[config.mk]
export PLATFORM = ihp-sg13g2
export DESIGN_NAME = phold_lp_engine
export DESIGN_NICKNAME = d
export VERILOG_FILES = /design/src/rtl/phold_pkg.sv /design/src/rtl/phold_lvt_table.sv /design/src/rtl/phold_lp_engine.sv
export SDC_FILE = /design/constraint.sdc
export NUM_CORES = 1
export LEC_CHECK = 0
export ABC_AREA = 1
export BUFFER_PORTS_ARGS = -buffer_cell sg13g2_buf_2
export CORE_MARGIN = 22
export CORE_UTILIZATION = 55
export CTS_CLUSTER_DIAMETER = 30
export CTS_CLUSTER_SIZE = 6
export DETAILED_ROUTE_END_ITERATION = 6
export PLACE_DENSITY = 0.8
export SYNTH_ARGS = -nofsm -noshare
export SYNTH_HDL_FRONTEND = slang
export SYNTH_HIERARCHICAL = 1
export SYNTH_SLANG_ARGS = --single-unit
[constraint.sdc]
create_clock -name clk -period 1.7 [get_ports clk]
set_input_delay 0.085 -clock clk [delete_from_list [all_inputs] [get_ports clk]]
set_output_delay 0.085 -clock clk [all_outputs]
set_load 0.05 [all_outputs]
[src/rtl/phold_pkg.sv]
// phold_pkg: shared types, widths and PRNG field positions for the PHOLD LP engine.
package phold_pkg;
    localparam int NUM_LP  = 8;
    localparam int TIME_W  = 13;
    localparam int LP_ID_W = $clog2(NUM_LP);
    localparam int GVT_W   = 14;
    localparam int OUT_W   = 16;
    localparam int RND_W   = 8;
    localparam int INC_MSB = 7;
    localparam int INC_LSB = 3;
    localparam int TGT_MSB = 2;
    localparam int TGT_LSB = 0;

    typedef enum logic [1:0] {IDLE, PROCESS, SEND} state_t;

    // Increment is 1..32, added at output width so 8191 + 32 does not wrap.
    function automatic logic [OUT_W-1:0] next_time(input logic [TIME_W-1:0] t,
                                                   input logic [RND_W-1:0] r);
        return OUT_W'(t) + OUT_W'(r[INC_MSB:INC_LSB]) + OUT_W'(1);
    endfunction
endpackage

[src/rtl/phold_lvt_table.sv]
// phold_lvt_table: per-LP local virtual time registers, one write port, one async read port, async clear.
module phold_lvt_table
    import phold_pkg::*;
(
    input  logic               clk,
    input  logic               rst_n,
    input  logic               we,
    input  logic [LP_ID_W-1:0] waddr,
    input  logic [TIME_W-1:0]  wdata,
    input  logic [LP_ID_W-1:0] raddr,
    output logic [TIME_W-1:0]  rdata
);
    logic [TIME_W-1:0] lvt [NUM_LP];

    always_ff @(posedge clk or negedge rst_n) begin
        if (!rst_n) begin
            for (int i = 0; i < NUM_LP; i++) lvt[i] <= '0;
        end else if (we) begin
            lvt[waddr] <= wdata;
        end
    end

    assign rdata = lvt[raddr];
endmodule

[src/rtl/phold_lp_engine.sv]
// phold_lp_engine: accepts a dispatched event, waits PROC_DELAY cycles, emits one future event, tracks LVT causality.
// Optional PHOLD_LP_STATS_EN adds events_processed and causality_cnt counters.
module phold_lp_engine
    import phold_pkg::*;
#(
    parameter int PROC_DELAY = 4
) (
    input  logic               clk,
    input  logic               rst_n,
    input  logic               event_valid,
    input  logic [LP_ID_W-1:0] event_id,
    input  logic [TIME_W-1:0]  event_time,
    input  logic [GVT_W-1:0]   global_time,
    input  logic [RND_W-1:0]   random_in,
    input  logic               ack,
    output logic               ready,
    output logic               new_event_ready,
    output logic [OUT_W-1:0]   new_event_time,
    output logic [LP_ID_W-1:0] new_event_target,
    output logic               causality_err
`ifdef PHOLD_LP_STATS_EN
    ,
    output logic [15:0]        events_processed,
    output logic [7:0]         causality_cnt
`endif
);
    state_t             state, state_nx;
    logic [3:0]         cnt;
    logic [TIME_W-1:0]  ev_time;
    logic [RND_W-1:0]   rnd;
    logic [TIME_W-1:0]  lvt_rd;
    logic               accept, violation, done, unused_gvt_msb;

    assign ready           = state == IDLE;
    assign new_event_ready = state == SEND;
    assign accept          = ready && event_valid;
    assign done            = state == PROCESS && cnt == '0;
    assign violation       = event_time < lvt_rd || event_time < global_time[TIME_W-1:0];
    assign unused_gvt_msb  = ^global_time[GVT_W-1:TIME_W];

    phold_lvt_table u_lvt (
        .clk   (clk),
        .rst_n (rst_n),
        .we    (accept),
        .waddr (event_id),
        .wdata (event_time),
        .raddr (event_id),
        .rdata (lvt_rd)
    );

    always_ff @(posedge clk or negedge rst_n) begin
        if (!rst_n) state <= IDLE;
        else        state <= state_nx;
    end

    always_comb begin
        state_nx = state;
        unique case (state)
            IDLE:    state_nx = event_valid ? PROCESS : IDLE;
            PROCESS: state_nx = cnt == '0 ? SEND : PROCESS;
            SEND:    state_nx = ack ? IDLE : SEND;
            default: state_nx = IDLE;
        endcase
    end

    always_ff @(posedge clk or negedge rst_n) begin
        if (!rst_n) begin
            cnt              <= '0;
            ev_time          <= '0;
            rnd              <= '0;
            new_event_time   <= '0;
            new_event_target <= '0;
            causality_err    <= 1'b0;
        end else begin
            if (accept) begin
                cnt     <= 4'(PROC_DELAY - 1);
                ev_time <= event_time;
                rnd     <= random_in;
                if (violation) causality_err <= 1'b1;
            end else if (state == PROCESS && cnt != '0) begin
                cnt <= cnt - 4'd1;
            end
            if (done) begin
                new_event_time   <= next_time(ev_time, rnd);
                new_event_target <= rnd[TGT_MSB:TGT_LSB];
            end
        end
    end

`ifdef PHOLD_LP_STATS_EN
    always_ff @(posedge clk or negedge rst_n) begin
        if (!rst_n) begin
            events_processed <= '0;
            causality_cnt    <= '0;
        end else begin
            if (new_event_ready && ack) events_processed <= events_processed + 16'd1;
            if (accept && violation && causality_cnt != 8'hFF) causality_cnt <= causality_cnt + 8'd1;
        end
    end
`endif
endmodule

Word-level counts from Yosys, hierarchy flattened
Index checks and enable logic that the tools add are counted.
{"block": "totals", "register_bits": 151, "out_inout_bits": 22}
{"block": "op_classes", "addsub": 3, "magnitude_cmp": 4, "eq_ne": 2, "mux": 12, "n_bitwise": 1, "n_reduce_logical": 10}
{"operator": "$bwmux W104", "n": 1}
{"operator": "$bmux W13 S3", "n": 1}
{"operator": "$demux W13 S3", "n": 1}
{"operator": "$mux W13", "n": 3}
{"operator": "$lt A13 B13 Y1", "n": 2}
{"operator": "$add A14 B1 Y15 const B", "n": 1}
{"operator": "$add A13 B5 Y14", "n": 1}
{"operator": "$mux W4", "n": 2}
{"operator": "$pmux W2 S3", "n": 1}
{"operator": "$ge A4 B4 Y1 const B", "n": 1}
{"operator": "$logic_and A1 B1 Y1", "n": 4}
{"operator": "$logic_not A4 Y1", "n": 1}
{"operator": "$lt A4 B1 Y1 const B", "n": 1}
{"operator": "$mux W2", "n": 2}
{"operator": "$not A3 Y4", "n": 1}
{"operator": "$reduce_bool A4 Y1", "n": 1}
{"operator": "$sub A4 B1 Y4 const B", "n": 1}
{"operator": "$eq A2 B1 Y1 const B", "n": 1}
{"operator": "$eq A2 B2 Y1 const B", "n": 1}
{"operator": "$logic_not A2 Y1", "n": 1}
{"operator": "$reduce_and A2 Y1", "n": 1}
{"operator": "$reduce_bool A2 Y1", "n": 1}
{"operator": "$logic_or A1 B1 Y1", "n": 1}
{"operator": "$mux W1", "n": 1}

Depth between registers and ports, before layout
Gate-level depths: netlist of run 1.
{"block": "depth", "word_depth": 7, "depth_mapped": 24}

By module
The synthesis of run 1 kept the hierarchy.
{"mod": "phold_lvt_table", "instances": 1, "cells_per_inst": 687, "area_each_um2": 10066.3, "seq_area_each_um2": 5094.8}
{"mod": "phold_lp_engine", "instances": 1, "cells_per_inst": 278, "area_each_um2": 4237.9, "seq_area_each_um2": 2204.5}

Worst setup path after synthesis of run 1
OpenSTA, ideal clock, no wires.
{"block": "synth_path", "path_type": "reg2reg", "start": "register rnd[3]", "end": "register new_event_time[12]", "setup_time_ns": 0.118, "t_arrival_ns": 1.290, "required_time_ns": 1.582, "setup_slack_ns": 0.292, "path_stages_with_launch": 15, "period_less_slack_ns": 1.408, "path_cell_list": "dfrbpq_1 nor2_2 o21ai_1 nand2_1 nand2_2 nand2_2 nand2_2 nand2_2 nand2_2 nand4_1 nor3_2 nand3_1 nand2b_1 nand3_1 nand2_1"}
{"block": "synth_via", "elab_chain_len": 2}
{"item": "start: declaration", "line_no": "phold_lp_engine.sv:30", "text": "logic [RND_W-1:0] rnd;"}
{"item": "start signal: assignment", "line_no": "phold_lp_engine.sv:78", "text": "rnd <= random_in;"}
{"item": "$add A13 B5 Y14", "line_no": "phold_pkg.sv:19", "text": "return OUT_W'(t) + OUT_W'(r[INC_MSB:INC_LSB]) + OUT_W'(1);"}
{"item": "$add A14 B1 Y15", "line_no": "phold_pkg.sv:19"}
{"item": "end signal: assignment", "line_no": "phold_lp_engine.sv:84", "text": "new_event_time <= next_time(ev_time, rnd);"}
{"item": "end: declaration", "line_no": "phold_lp_engine.sv:18", "text": "output logic [OUT_W-1:0] new_event_time,"}
No other way between the ends.
A chain may end at the register's enable or synchronous reset.

Worst setup path after layout of run 1
{"block": "layout_path", "start": "register rnd[4]", "end": "register new_event_time[11]"}
Same word-level chain as after synthesis.

==> results.md, run 1 <==
* Run status: finished, violations left
* Failing checks: fanout limit
* Pre-antenna DRT Iters at 5
* H-tree level count at 5
* Fin crit share at 0.928
* Number of global-route vias before repair at 6886
* Width of the chip at 205 um
* CP Max Fanout at 5
* Clock buffers created by TritonCTS at 49
* Number of distinct library cells after synthesis at 33
* Worst slew pin tran at 0.315 ns
* Number of DRC markers after the initial detailed-route iteration at 466
* Part of the total power dissipated in the clock network at 0.270
* Pins over their fanout limit at 1
* Data required time at the worst endpoint at 1.95 ns
* Synthesized instance count at 965
* Worst max-slew margin expressed relative to the limit at 0.874
* Net switching power at 3800 uW
* Final setup viols at 0
* Average cell area after synthesis at 14.8 um2
* R2R setup slack at 0.12 ns
* Via density per instance at 5.94
* Total half-perimeter wirelength after legalization and detailed placement at 19600 um
* Maximum clock path buffer count at 3
* Fraction of post-synthesis cell area in the top cell type by area at 0.510
* Final Critical Period at 1.58 ns
* Number of cells in the design after placement at 1082
* Startpoint of the lowest-slack register-to-register path: rnd[4]
* Worst skew pair latency at 0.37 ns
* CP Capture Type: register
* Global routing usage summed across all routing layers at 0.0908
* Pint at 11300 uW
* Final Slew Violations at 0
* Setup crit start kind: register
* Worst hold path depth at 7
* Cell leakage power at 0.669 uW
* Sw frac at 0.253
* TritonCTS clock tree: built
* Clock root buffer: buf_8
* Path category of the worst min-delay check: in2reg
* Portion of the post-synthesis area used by sequential elements at 0.510
* RR Endpoint: new_event_time[11]
* Via count at 6940
* Drt total wl at 28000 um
* Max rail drop VDD at 13.8 mV
* Leading area contributor after synthesis: dfrbpq_1
* HP Start: global_time[11]
* Y dimension of the die at 205 um
* Worst Reg2Reg Path Length in Cells at 14
* Warning count from the yosys run at 4
* Top Ports at 64
* Kind of critical path: reg2reg
* Port-buffer cells at 60
* Leading cell types by total area after synthesis: dfrbpq_1, nand2_1, o21ai_1
* Sequential share of power at 0.514
* Global-route wire length before repair at 44400 um
* Worst-case hold path end point: causality_err
* Nets at 1202
* Antenna diode count at 0
* Overall die area at 42100 um2
* Floorplan core area at 25500 um2
* CTS Sinks at 149
* Areal power density over the cells at 894 nW/um2
* Area growth from synthesis to final layout at 17.7%
* Proportion of layout cells with a drive suffix above 1 at 0.132
* Clock-pin slew on the worst setup and hold paths at 0.03 ns
* Max Clk Rate at 634 MHz
* Total DRC errors in the routed layout at 0
* Number of tap instances at 0
* Skew final at 0.0108 ns
* Final count of hold timing violations at 0
* Number of storage elements in the synthesis netlist at 149
* Max-capacitance violation count at 0
* Global route overflow at 0
* Final cell area excluding filler cells at 16800 um2
* Number of nets still failing antenna checks after routing at 0
* Most frequently used flop master after synthesis: dfrbpq_1
* FP Rows at 42
* Average wire length per cell after detail routing at 24.0 um
* Mapped cell area at 14300 um2
* Cell area reported after detailed placement at 14900 um2
* Placer congestion estimate at 0.503
* Power share of the combinational group at 0.215
* Critical Path AT at 1.83 ns
* Final standard cell count with taps included and fillers excluded at 1169
* Pin count of the biggest net entering global routing at 17
* Starting Density at 0.560
* Initial antenna violation count at 0
layout make-up:
type	count	area (um2)
Clock buffer	49	1500
Clock inverter	11	59.9
Fill cell	1226	8690
Inverter	116	648
Multi-Input combinational cell	645	5460
Sequential cell	149	7300
Tie cell	2	14.5
Timing Repair Buffer	197	1840
routing by layer:
| metal | wire length (um) | vias to the layer above | share of wire | global-route usage |
|---|---|---|---|---|
| Metal1 | - | 3549 | - | - |
| Metal2 | 15300 | 3135 | 0.55 | 0.245 |
| Metal3 | 11000 | 252 | 0.39 | 0.128 |
| Metal4 | 1690 | 4 | 0.060 | 0.00505 |
| Metal5 | 19 | - | 0.00068 | 0 |
cell usage after synthesis (6+ instances only):
master    number
a21oi_1       49
buf_4         17
mux2_1         6
nand2_1      285
nand3_1       32
nor2_1        53
xnor2_1        9
inv_1        113
buf_8         20
nand2b_1      34
nand2_2        6
buf_2          6
dfrbpq_1     149
o21ai_1      117
a22oi_1       14
nor2b_1       16
buf_1         10
cell families (layout without fill, tap and decap cells):
family | after synthesis | count (layout) | share of synthesized area
other cells | 1 | 2 | 0.000507
flops | 149 | 149 | 0.510
xor+xnor | 13 | 13 | 0.0132
buf+inv | 170 | 373 | 0.108
compound gates | 181 | 181 | 0.117
mux | 6 | 6 | 0.00761
simple gates | 445 | 445 | 0.244
critical path, cell delays in order (launching register included):
cell      delay, ns
dfrbpq_1       0.19
nor2_1         0.06
o21ai_1        0.16
nand2_1        0.10
nand2_2        0.06
nand2_2        0.05
nand2_2        0.05
nand2_2        0.05
nand2_2        0.06
nand4_1        0.14
nor3_2         0.20
nand3_1        0.15
buf_1          0.10
nand2_1        0.04
o21ai_1        0.05
how the worst max path moves through the flow:
stage	from	depth (start not counted)	end
after floorplan	rnd[3]	14	new_event_time[12]
after global placement	event_id[2]	17	causality_err
after detailed placement	event_id[2]	17	causality_err
after CTS	ev_time[0]	14	new_event_time[12]
after global routing	rnd[4]	14	new_event_time[12]
final	rnd[4]	14	new_event_time[11]
cells in the final DEF (no fill, tap or decap), types with 3 or more instances in the layout:
cell type	n
dfrbpq_2	3
dfrbpq_1	146
buf_1	92
xor2_1	4
xnor2_1	9
buf_8	36
a21oi_1	49
buf_2	77
nor2b_1	16
nor2_1	53
nand2_1	284
nand2_2	7
nor2b_2	3
mux2_1	6
buf_16	16
nand2b_1	34
inv_1	124
nor3_1	3
dlygate4sd3_1	23
nand2b_2	4
o21ai_1	117
a22oi_1	14
nand3_1	32
metrics by stage:
step / power [uW] / setup TNS (ns) / hold WS (ns) / utilization / worst slack [ns]
after floorplan: 9980 / 0 / 0.182 / - / 0.292
after global placement: 10700 / 0 / 0.262 / 0.582 / 0.0405
after detailed placement: 10800 / 0 / 0.264 / 0.582 / 0.00146
after CTS: 15000 / 0 / 0.0965 / 0.658 / 0.121
after global routing: 15700 / -0.00796 / 0.0978 / 0.659 / -0.00796
final: 15100 / 0 / 0.104 / 0.659 / 0.122
registers in the layout (all words and copies together), names as in the netlist:
name,flops
new_event_target,3
state,2
cnt,4
causality_err,1
ev_time,13
new_event_time,14
u_lvt/lvt,104
rnd,8
power groups by stage:
stage                     logic, uW  registers (uW)  clock network (uW)
final                          3240            7740                4070
after global routing           3630            7860                4260
after CTS                      3180            7720                4060
after detailed placement       3080            7740                   0
after global placement         2960            7700                   0
after floorplan                2090            7880                   0
what timing repair did:
action / 4_1_cts / 5_1_grt
hold endpoints to repair: 23 / 0
setup buffers: 0 / 4
resized for setup: 0 / 4
hold buffers: 23 / 0
setup endpoints to repair: 0 / 3
Power figures use the tool's default switching activity.
==> run 2, diff against run 1 <==
BUFFER_PORTS_ARGS = -buffer_cell sg13g2_buf_4   (was -buffer_cell sg13g2_buf_2)
CTS_CLUSTER_SIZE = unset   (was 6)
==> run 2 against run 1 <==
The flow still finishes with violations (fanout limit); final cell count shrank 1.5%; clock power down 1%; routed wire length fell by 4.1%; critical path depth stayed put; cell area increased by 1.2%; critical endpoint is now new_event_time[12]; largest cell class unchanged.
==> results.md, run 2 (synthesis results as in run 1) <==
* Fill cell instance count of the final layout at 1212 (was 1226)
* Drt total wl at 26900 um (was 28000 um)
* Max rail drop VDD at 10.4 mV (was 13.8 mV)
* TritonCTS clock tree: built (unchanged)
* Worst hold slack after final layout at 0.0599 ns (was 0.104 ns)
* Placer congestion estimate at 0.504 (was 0.503)
* CTS Sinks at 149 (unchanged)
* H-tree level count at 5 (unchanged)
* Global routing usage summed across all routing layers at 0.0856 (was 0.0908)
* Run status: finished, violations left (unchanged)
* Initial antenna violation count at 0 (unchanged)
* Total DRC errors in the routed layout at 0 (unchanged)
* Worst slew pin tran at 0.285 ns (was 0.315 ns)
* Clock-pin slew on the worst setup and hold paths at 0.03 ns (about the same)
* Worst hold path depth at 4 (was 7)
* FP Rows at 42 (unchanged)
* Max-capacitance violation count at 0 (unchanged)
* Max Clk Rate at 646 MHz (was 634 MHz)
* Clock root buffer: buf_8 (unchanged)
* Number of global-route vias before repair at 6589 (was 6886)
* Proportion of layout cells with a drive suffix above 1 at 0.122 (was 0.132)
* Leading cell type in the layout, fill and taps excluded: nand2_1 (unchanged)
* Final count of hold timing violations at 0 (unchanged)
* Critical Path AT at 1.79 ns (was 1.83 ns)
* Worst skew pair latency at 0.37 ns (about the same)
* Overall die area at 42100 um2 (unchanged)
* Final Critical Period at 1.55 ns (was 1.58 ns)
* Maximum clock path buffer count at 3 (unchanged)
* Path category of the worst min-delay check: in2reg (unchanged)
* Worst-case hold path end point: cnt[2] (was causality_err)
* Number of tap instances at 0 (unchanged)
* Reg area at 7300 um2 (about the same)
* Pin count of the biggest net entering global routing at 17 (unchanged)
* Worst setup margin at 0.153 ns (was 0.122 ns)
* Final setup viols at 0 (unchanged)
* Final cell area excluding filler cells at 17000 um2 (was 16800 um2)
* Width of the chip at 205 um (unchanged)
* Number of DRC markers after the initial detailed-route iteration at 341 (was 466)
* Via count at 6752 (was 6940)
* Startpoint of the lowest-slack register-to-register path: rnd[3] (was rnd[4])
* Post-CTS setup buffers at 0 (unchanged)
* Number of nets still failing antenna checks after routing at 0 (unchanged)
* Number of cells in the design after placement at 1069 (was 1082)
* Kind of critical path: reg2reg (unchanged)
* Largest register FFs at 104 (unchanged)
* Total negative slack at 0 ns (unchanged)
* Top Ports at 64 (unchanged)
* Port-buffer cells at 60 (unchanged)
* Total half-perimeter wirelength after legalization and detailed placement at 19200 um (was 19600 um)
* RR Endpoint: new_event_time[12] (was new_event_time[11])
* Nets at 1185 (was 1202)
* CP Capture Type: register (unchanged)
* Pre-antenna DRT Iters at 5 (unchanged)
* Global-route wire length before repair at 42300 um (was 44400 um)
* Data required time at the worst endpoint at 1.95 ns (about the same)
* Cell area reported after detailed placement at 15100 um2 (was 14900 um2)
* Worst max-slew margin expressed relative to the limit at 0.886 (was 0.874)
* Floorplan core area at 25500 um2 (unchanged)
* Clock buffers created by TritonCTS at 49 (unchanged)
* Largest regs: u_lvt/lvt: 104 flops, new_event_time: 14 flops, ev_time: 13 flops (unchanged)
* Antenna diode count at 0 (unchanged)
* Setup crit start kind: register (unchanged)
* Pins over their fanout limit at 1 (unchanged)
* Failing checks: fanout limit (unchanged)
* Area occupied by multi-input gates at 5460 um2 (unchanged)
* Worst Reg2Reg Path Length in Cells at 14 (unchanged)
* Most frequent cells in the layout: nand2_1, dfrbpq_1, inv_1 (unchanged)
* Area growth from synthesis to final layout at 19.1% (was 17.7%)
* Largest register by flop count: u_lvt/lvt (unchanged)
* Final standard cell count with taps included and fillers excluded at 1152 (was 1169)
* Global route overflow at 0 (unchanged)
* Final Slew Violations at 0 (unchanged)
* R2R setup slack at 0.15 ns (was 0.12 ns)
* Average wire length per cell after detail routing at 23.3 um (was 24.0 um)
* Starting Density at 0.560 (unchanged)
* Fin crit share at 0.910 (was 0.928)
* Via density per instance at 5.86 (was 5.94)
* Setup repair after global routing missed its margin: no
* Areal power density over the cells at 881 nW/um2 (was 894 nW/um2)
* Placement-stage worst setup slack at 0.0982 ns (was 0.00146 ns)
* Cell leakage power at 0.665 uW (was 0.669 uW)
* HP Start: event_valid (was global_time[11])
* Y dimension of the die at 205 um (unchanged)
* CP Max Fanout at 5 (unchanged)
* Skew final at 0.00789 ns (was 0.0108 ns)
-- run 2: cell types whose count changed in the layout (fill, tap and decap cells not counted) --
cell      change
buf_1         -7
buf_8         +2
buf_4        +59
buf_2        -71
dfrbpq_1      +3
dfrbpq_2      -3
-- run 2: metrics by stage --
step | utilization | power, uW
2_1_floorplan | - | 9980
3_3_place_gp | 0.591 | 10800
3_5_place_dp | 0.591 | 10900
4_1_cts | 0.667 | 15000
5_1_grt | 0.667 | 15700
6_report | 0.667 | 15000
-- run 2: repair_timing --
item | 4_1_cts | 5_1_grt
resized for setup | 0 | 1
hold buffers | 23 | 0
setup endpoints to repair | 0 | 1
hold endpoints to repair | 23 | 0
-- run 2: how the worst max path moves through the flow --
| stage | start | endpoint | slack, ns | cells after the start |
|---|---|---|---|---|
| final | rnd[3] | new_event_time[12] | 0.15 | 14 |
| after global routing | u_lvt/lvt[41] | causality_err | 0.0002 | 21 |
| after CTS | u_lvt/lvt[80] | causality_err | 0.14 | 21 |
| after detailed placement | event_id[2] | causality_err | 0.1 | 20 |
| after global placement | event_id[2] | causality_err | 0.12 | 20 |
| after floorplan | rnd[3] | new_event_time[12] | 0.29 | 14 |
-- run 2: final cells by class --
class	count	share of cell area
flip-flops and latches	149	0.428
multi-input cells	645	0.321
tie cells	2	0.000852
clock buffers	49	0.0883
repair buffers	180	0.120
inverters	116	0.0380
clock inverters	11	0.00351
-- run 2: critical path: stages, from the launching register on --
cell      delay, ns
dfrbpq_1       0.21
nor2_2         0.07
o21ai_1        0.14
nand2_1        0.09
nand2_2        0.05
nand2_2        0.05
nand2_2        0.05
nand2_2        0.05
nand2_2        0.05
nand4_1        0.14
nor3_2         0.19
nand3_1        0.15
nand2b_1       0.07
nand3_1        0.07
nand2_1        0.05
-- run 2: report_power, final --
part	total [uW]	internal (uW)	switching, uW
Sequential	7720	7120	600
Clock	4030	2810	1220
Combinational	3270	1410	1860
Total	15000	11300	3680
-- run 2: per-layer routing --
| metal | vias to the layer above | global-route usage | wire (um) |
|---|---|---|---|
| Metal5 | - | 0 | 72 |
| Metal4 | 5 | 0.000842 | 1110 |
| Metal3 | 181 | 0.131 | 11200 |
| Metal2 | 3048 | 0.221 | 14500 |
| Metal1 | 3518 | - | - |
==> run 3, diff against run 2 <==
CORE_ASPECT_RATIO = 1.4   (was unset)
==> run 3 against run 2 <==
The flow still finishes with violations (fanout limit); critical path depth stayed put; die area rose by 0.48%; largest cell class unchanged; setup slack worse by 0.052 ns.
==> results.md, run 3 (synthesis results as in run 1) <==
* R2R setup slack at 0.10 ns (was 0.15 ns)
* Largest regs: u_lvt/lvt: 104 flops, new_event_time: 14 flops, ev_time: 13 flops (unchanged)
* Floorplan core area at 25700 um2 (was 25500 um2)
* Metal4 wire length at 2380 um (was 1110 um)
* Starting Density at 0.557 (was 0.560)
* CP Capture Type: register (unchanged)
* CTS Sinks at 149 (unchanged)
* Largest register FFs at 104 (unchanged)
* Total negative slack at 0 ns (unchanged)
* Worst slew pin tran at 0.414 ns (was 0.285 ns)
* Width of the chip at 180 um (was 205 um)
* Slowest stage cell, crit path: dfrbpq_2 (was dfrbpq_1)
* CP Max Fanout at 5 (unchanged)
* Areal power density over the cells at 890 nW/um2 (was 881 nW/um2)
* Net switching power at 3890 uW (was 3680 uW)
* FP Rows at 50 (was 42)
* Number of DRC markers after the initial detailed-route iteration at 533 (was 341)
* Power share of the combinational group at 0.227 (was 0.218)
* Number of global-route vias before repair at 6784 (was 6589)
* Kind of cell with the highest combined delay on the critical path: simple AND/OR/NAND/NOR gates (unchanged)
* Critical Path AT at 1.84 ns (was 1.79 ns)
* Via count at 7137 (was 6752)
* Global route overflow at 0 (unchanged)
* Placement-stage worst setup slack at 0.0662 ns (was 0.0982 ns)
* Critical-path cell list: nor2_2 > o21ai_1 > nand2_1 > nand2_2 > nand2_2 > nand2_2 > nand2_2 > nand2_2 > nand4_1 > nor3_2 > nand3_1 > nand2b_1 > nand3_1 > nand2_1 (unchanged)
* H-tree level count at 5 (unchanged)
* Leading cell type in the layout, fill and taps excluded: nand2_1 (unchanged)
* Max incr delay on CP at 0.20 ns (was 0.21 ns)
* Placer congestion estimate at 0.533 (was 0.504)
* Most frequent cells in the layout: nand2_1, dfrbpq_1, inv_1 (unchanged)
* Global routing usage summed across all routing layers at 0.0925 (was 0.0856)
* Final Critical Period at 1.60 ns (was 1.55 ns)
* GRT busiest layer: Metal2 (unchanged)
* Worst Reg2Reg Path Length in Cells at 14 (unchanged)
* Wire length on Metal2 at 16100 um (was 14500 um)
* Average wire length per cell after detail routing at 25.2 um (was 23.3 um)
* Pin count of the biggest net entering global routing at 17 (unchanged)
* Cell leakage power at 0.673 uW (was 0.665 uW)
* Pins over their fanout limit at 1 (unchanged)
* Number of tap instances at 0 (unchanged)
* Setup crit start: rnd[4] (was rnd[3])
* Worst max-slew margin expressed relative to the limit at 0.835 (was 0.886)
* Max rail drop VDD at 12.9 mV (was 10.4 mV)
* TritonCTS clock tree: built (unchanged)
* Part of the total power dissipated in the clock network at 0.266 (was 0.268)
* Drt total wl at 29300 um (was 26900 um)
* Total half-perimeter wirelength after legalization and detailed placement at 19500 um (was 19200 um)
* Largest register by flop count: u_lvt/lvt (unchanged)
* Failing checks: fanout limit (unchanged)
* Pint at 11400 uW (was 11300 uW)
* Skew final at 0.00690 ns (was 0.00789 ns)
* Maximum clock path buffer count at 3 (unchanged)
* Kind of critical path: reg2reg (unchanged)
* Global routing Metal4 resource utilization at 0.0119 (was 0.000842)
* Proportion of layout cells with a drive suffix above 1 at 0.137 (was 0.122)
* Setup crit start kind: register (unchanged)
* Worst setup margin at 0.101 ns (was 0.153 ns)
* Area growth from synthesis to final layout at 20.0% (was 19.1%)
* Fin crit share at 0.941 (was 0.910)
* Y dimension of the die at 235 um (was 205 um)
* Overall die area at 42300 um2 (was 42100 um2)
* Final setup viols at 0 (unchanged)
* Max-capacitance violation count at 0 (unchanged)
* Sw frac at 0.254 (was 0.245)
* Max Clk Rate at 625 MHz (was 646 MHz)
* Final Slew Violations at 0 (unchanged)
* Final count of hold timing violations at 0 (unchanged)
* Total length of routed Metal3 wires at 10800 um (was 11200 um)
* Via density per instance at 6.13 (was 5.86)
* Combined buffer and inverter count along the critical path at 0 (unchanged)
* Sequential share of power at 0.508 (was 0.514)
* Pre-antenna DRT Iters at 4 (was 5)
* Clock-pin slew on the worst setup and hold paths at 0.03 ns (about the same)
* Clock buffers created by TritonCTS at 49 (unchanged)
* Cell area reported after detailed placement at 15100 um2 (about the same)
* Worst skew pair latency at 0.37 ns (about the same)
* Top Ports at 64 (unchanged)
* Initial antenna violation count at 0 (unchanged)
* Startpoint of the lowest-slack register-to-register path: rnd[4] (was rnd[3])
* Path category of the worst min-delay check: in2async (was in2reg)
* Final cell area excluding filler cells at 17200 um2 (was 17000 um2)
* Global-route wire length before repair at 45200 um (was 42300 um)
* Core Util, Final at 0.668 (was 0.667)
* Total DRC errors in the routed layout at 0 (unchanged)
* Data required time at the worst endpoint at 1.94 ns (was 1.95 ns)
* Run status: finished, violations left (unchanged)
* Global-route Metal2 utilization at 0.261 (was 0.221)
* Port-buffer cells at 60 (unchanged)
* Critical path's most frequent cell: nand2_2 (unchanged)
* Fraction of Metal3 tracks used by global routing at 0.117 (was 0.131)
* Antenna diode count at 0 (unchanged)
* Nets at 1197 (was 1185)
* Clock root buffer: buf_8 (unchanged)
* RR Endpoint: new_event_time[12] (unchanged)
* Number of nets still failing antenna checks after routing at 0 (unchanged)
-- run 3: timing repair --
action | 4_1_cts | 5_1_grt
setup endpoints to repair | 0 | 2
setup buffers | 0 | 11
hold endpoints to repair | 22 | 0
hold buffers | 22 | 0
gates resized for setup | 0 | 15
-- run 3: layer usage --
layer   share of wire  up-vias
Metal2           0.55     3270
Metal5        0.00038        -
Metal3           0.37      329
Metal4          0.081        2
Metal1              -     3536
-- run 3: power by group through the flow --
stage	clock [uW]	sequential, uW	combinational (uW)
finish	4060	7760	3460
global route	4240	7880	3850
CTS	4050	7720	3300
detailed placement	0	7730	3190
global placement	0	7700	3070
floorplan	0	7880	2090
-- run 3: cell type report --
| type | count | area, um2 |
|---|---|---|
| clock buffer | 49 | 1500 |
| clock inverter | 11 | 59.9 |
| fill | 1182 | 8510 |
| inverter | 116 | 650 |
| multi-input combinational | 645 | 5490 |
| sequential | 149 | 7310 |
| tie | 2 | 14.5 |
| timing repair buffer | 192 | 2130 |
-- run 3: worst max path at each step --
| stage | endpoint | slack [ns] | depth (start not counted) |
|---|---|---|---|
| after floorplan | new_event_time[12] | 0.29 | 14 |
| after global placement | causality_err | 0.06 | 20 |
| after detailed placement | causality_err | 0.07 | 19 |
| after CTS | new_event_time[12] | 0.1 | 14 |
| after global routing | new_event_time[12] | -0.05 | 14 |
| final | new_event_time[12] | 0.10 | 14 |
-- run 3: worst register-to-register path, delay by kind of cell (launching register included) --
family | cells | stage delay (ns)
flip-flops | 1 | 0.20
AND/OR/NAND/NOR | 13 | 1.13
AO/OA/AOI/OAI | 1 | 0.14
-- run 3: through the flow --
stage / total power [uW] / hold WS (ns) / std cells
global placement: 10800 / 0.269 / 1071
global route: 16000 / 0.0674 / 1164
floorplan: 9980 / 0.182 / 966
CTS: 15100 / 0.0531 / 1153
finish: 15300 / 0.0882 / 1164
detailed placement: 10900 / 0.279 / 1071
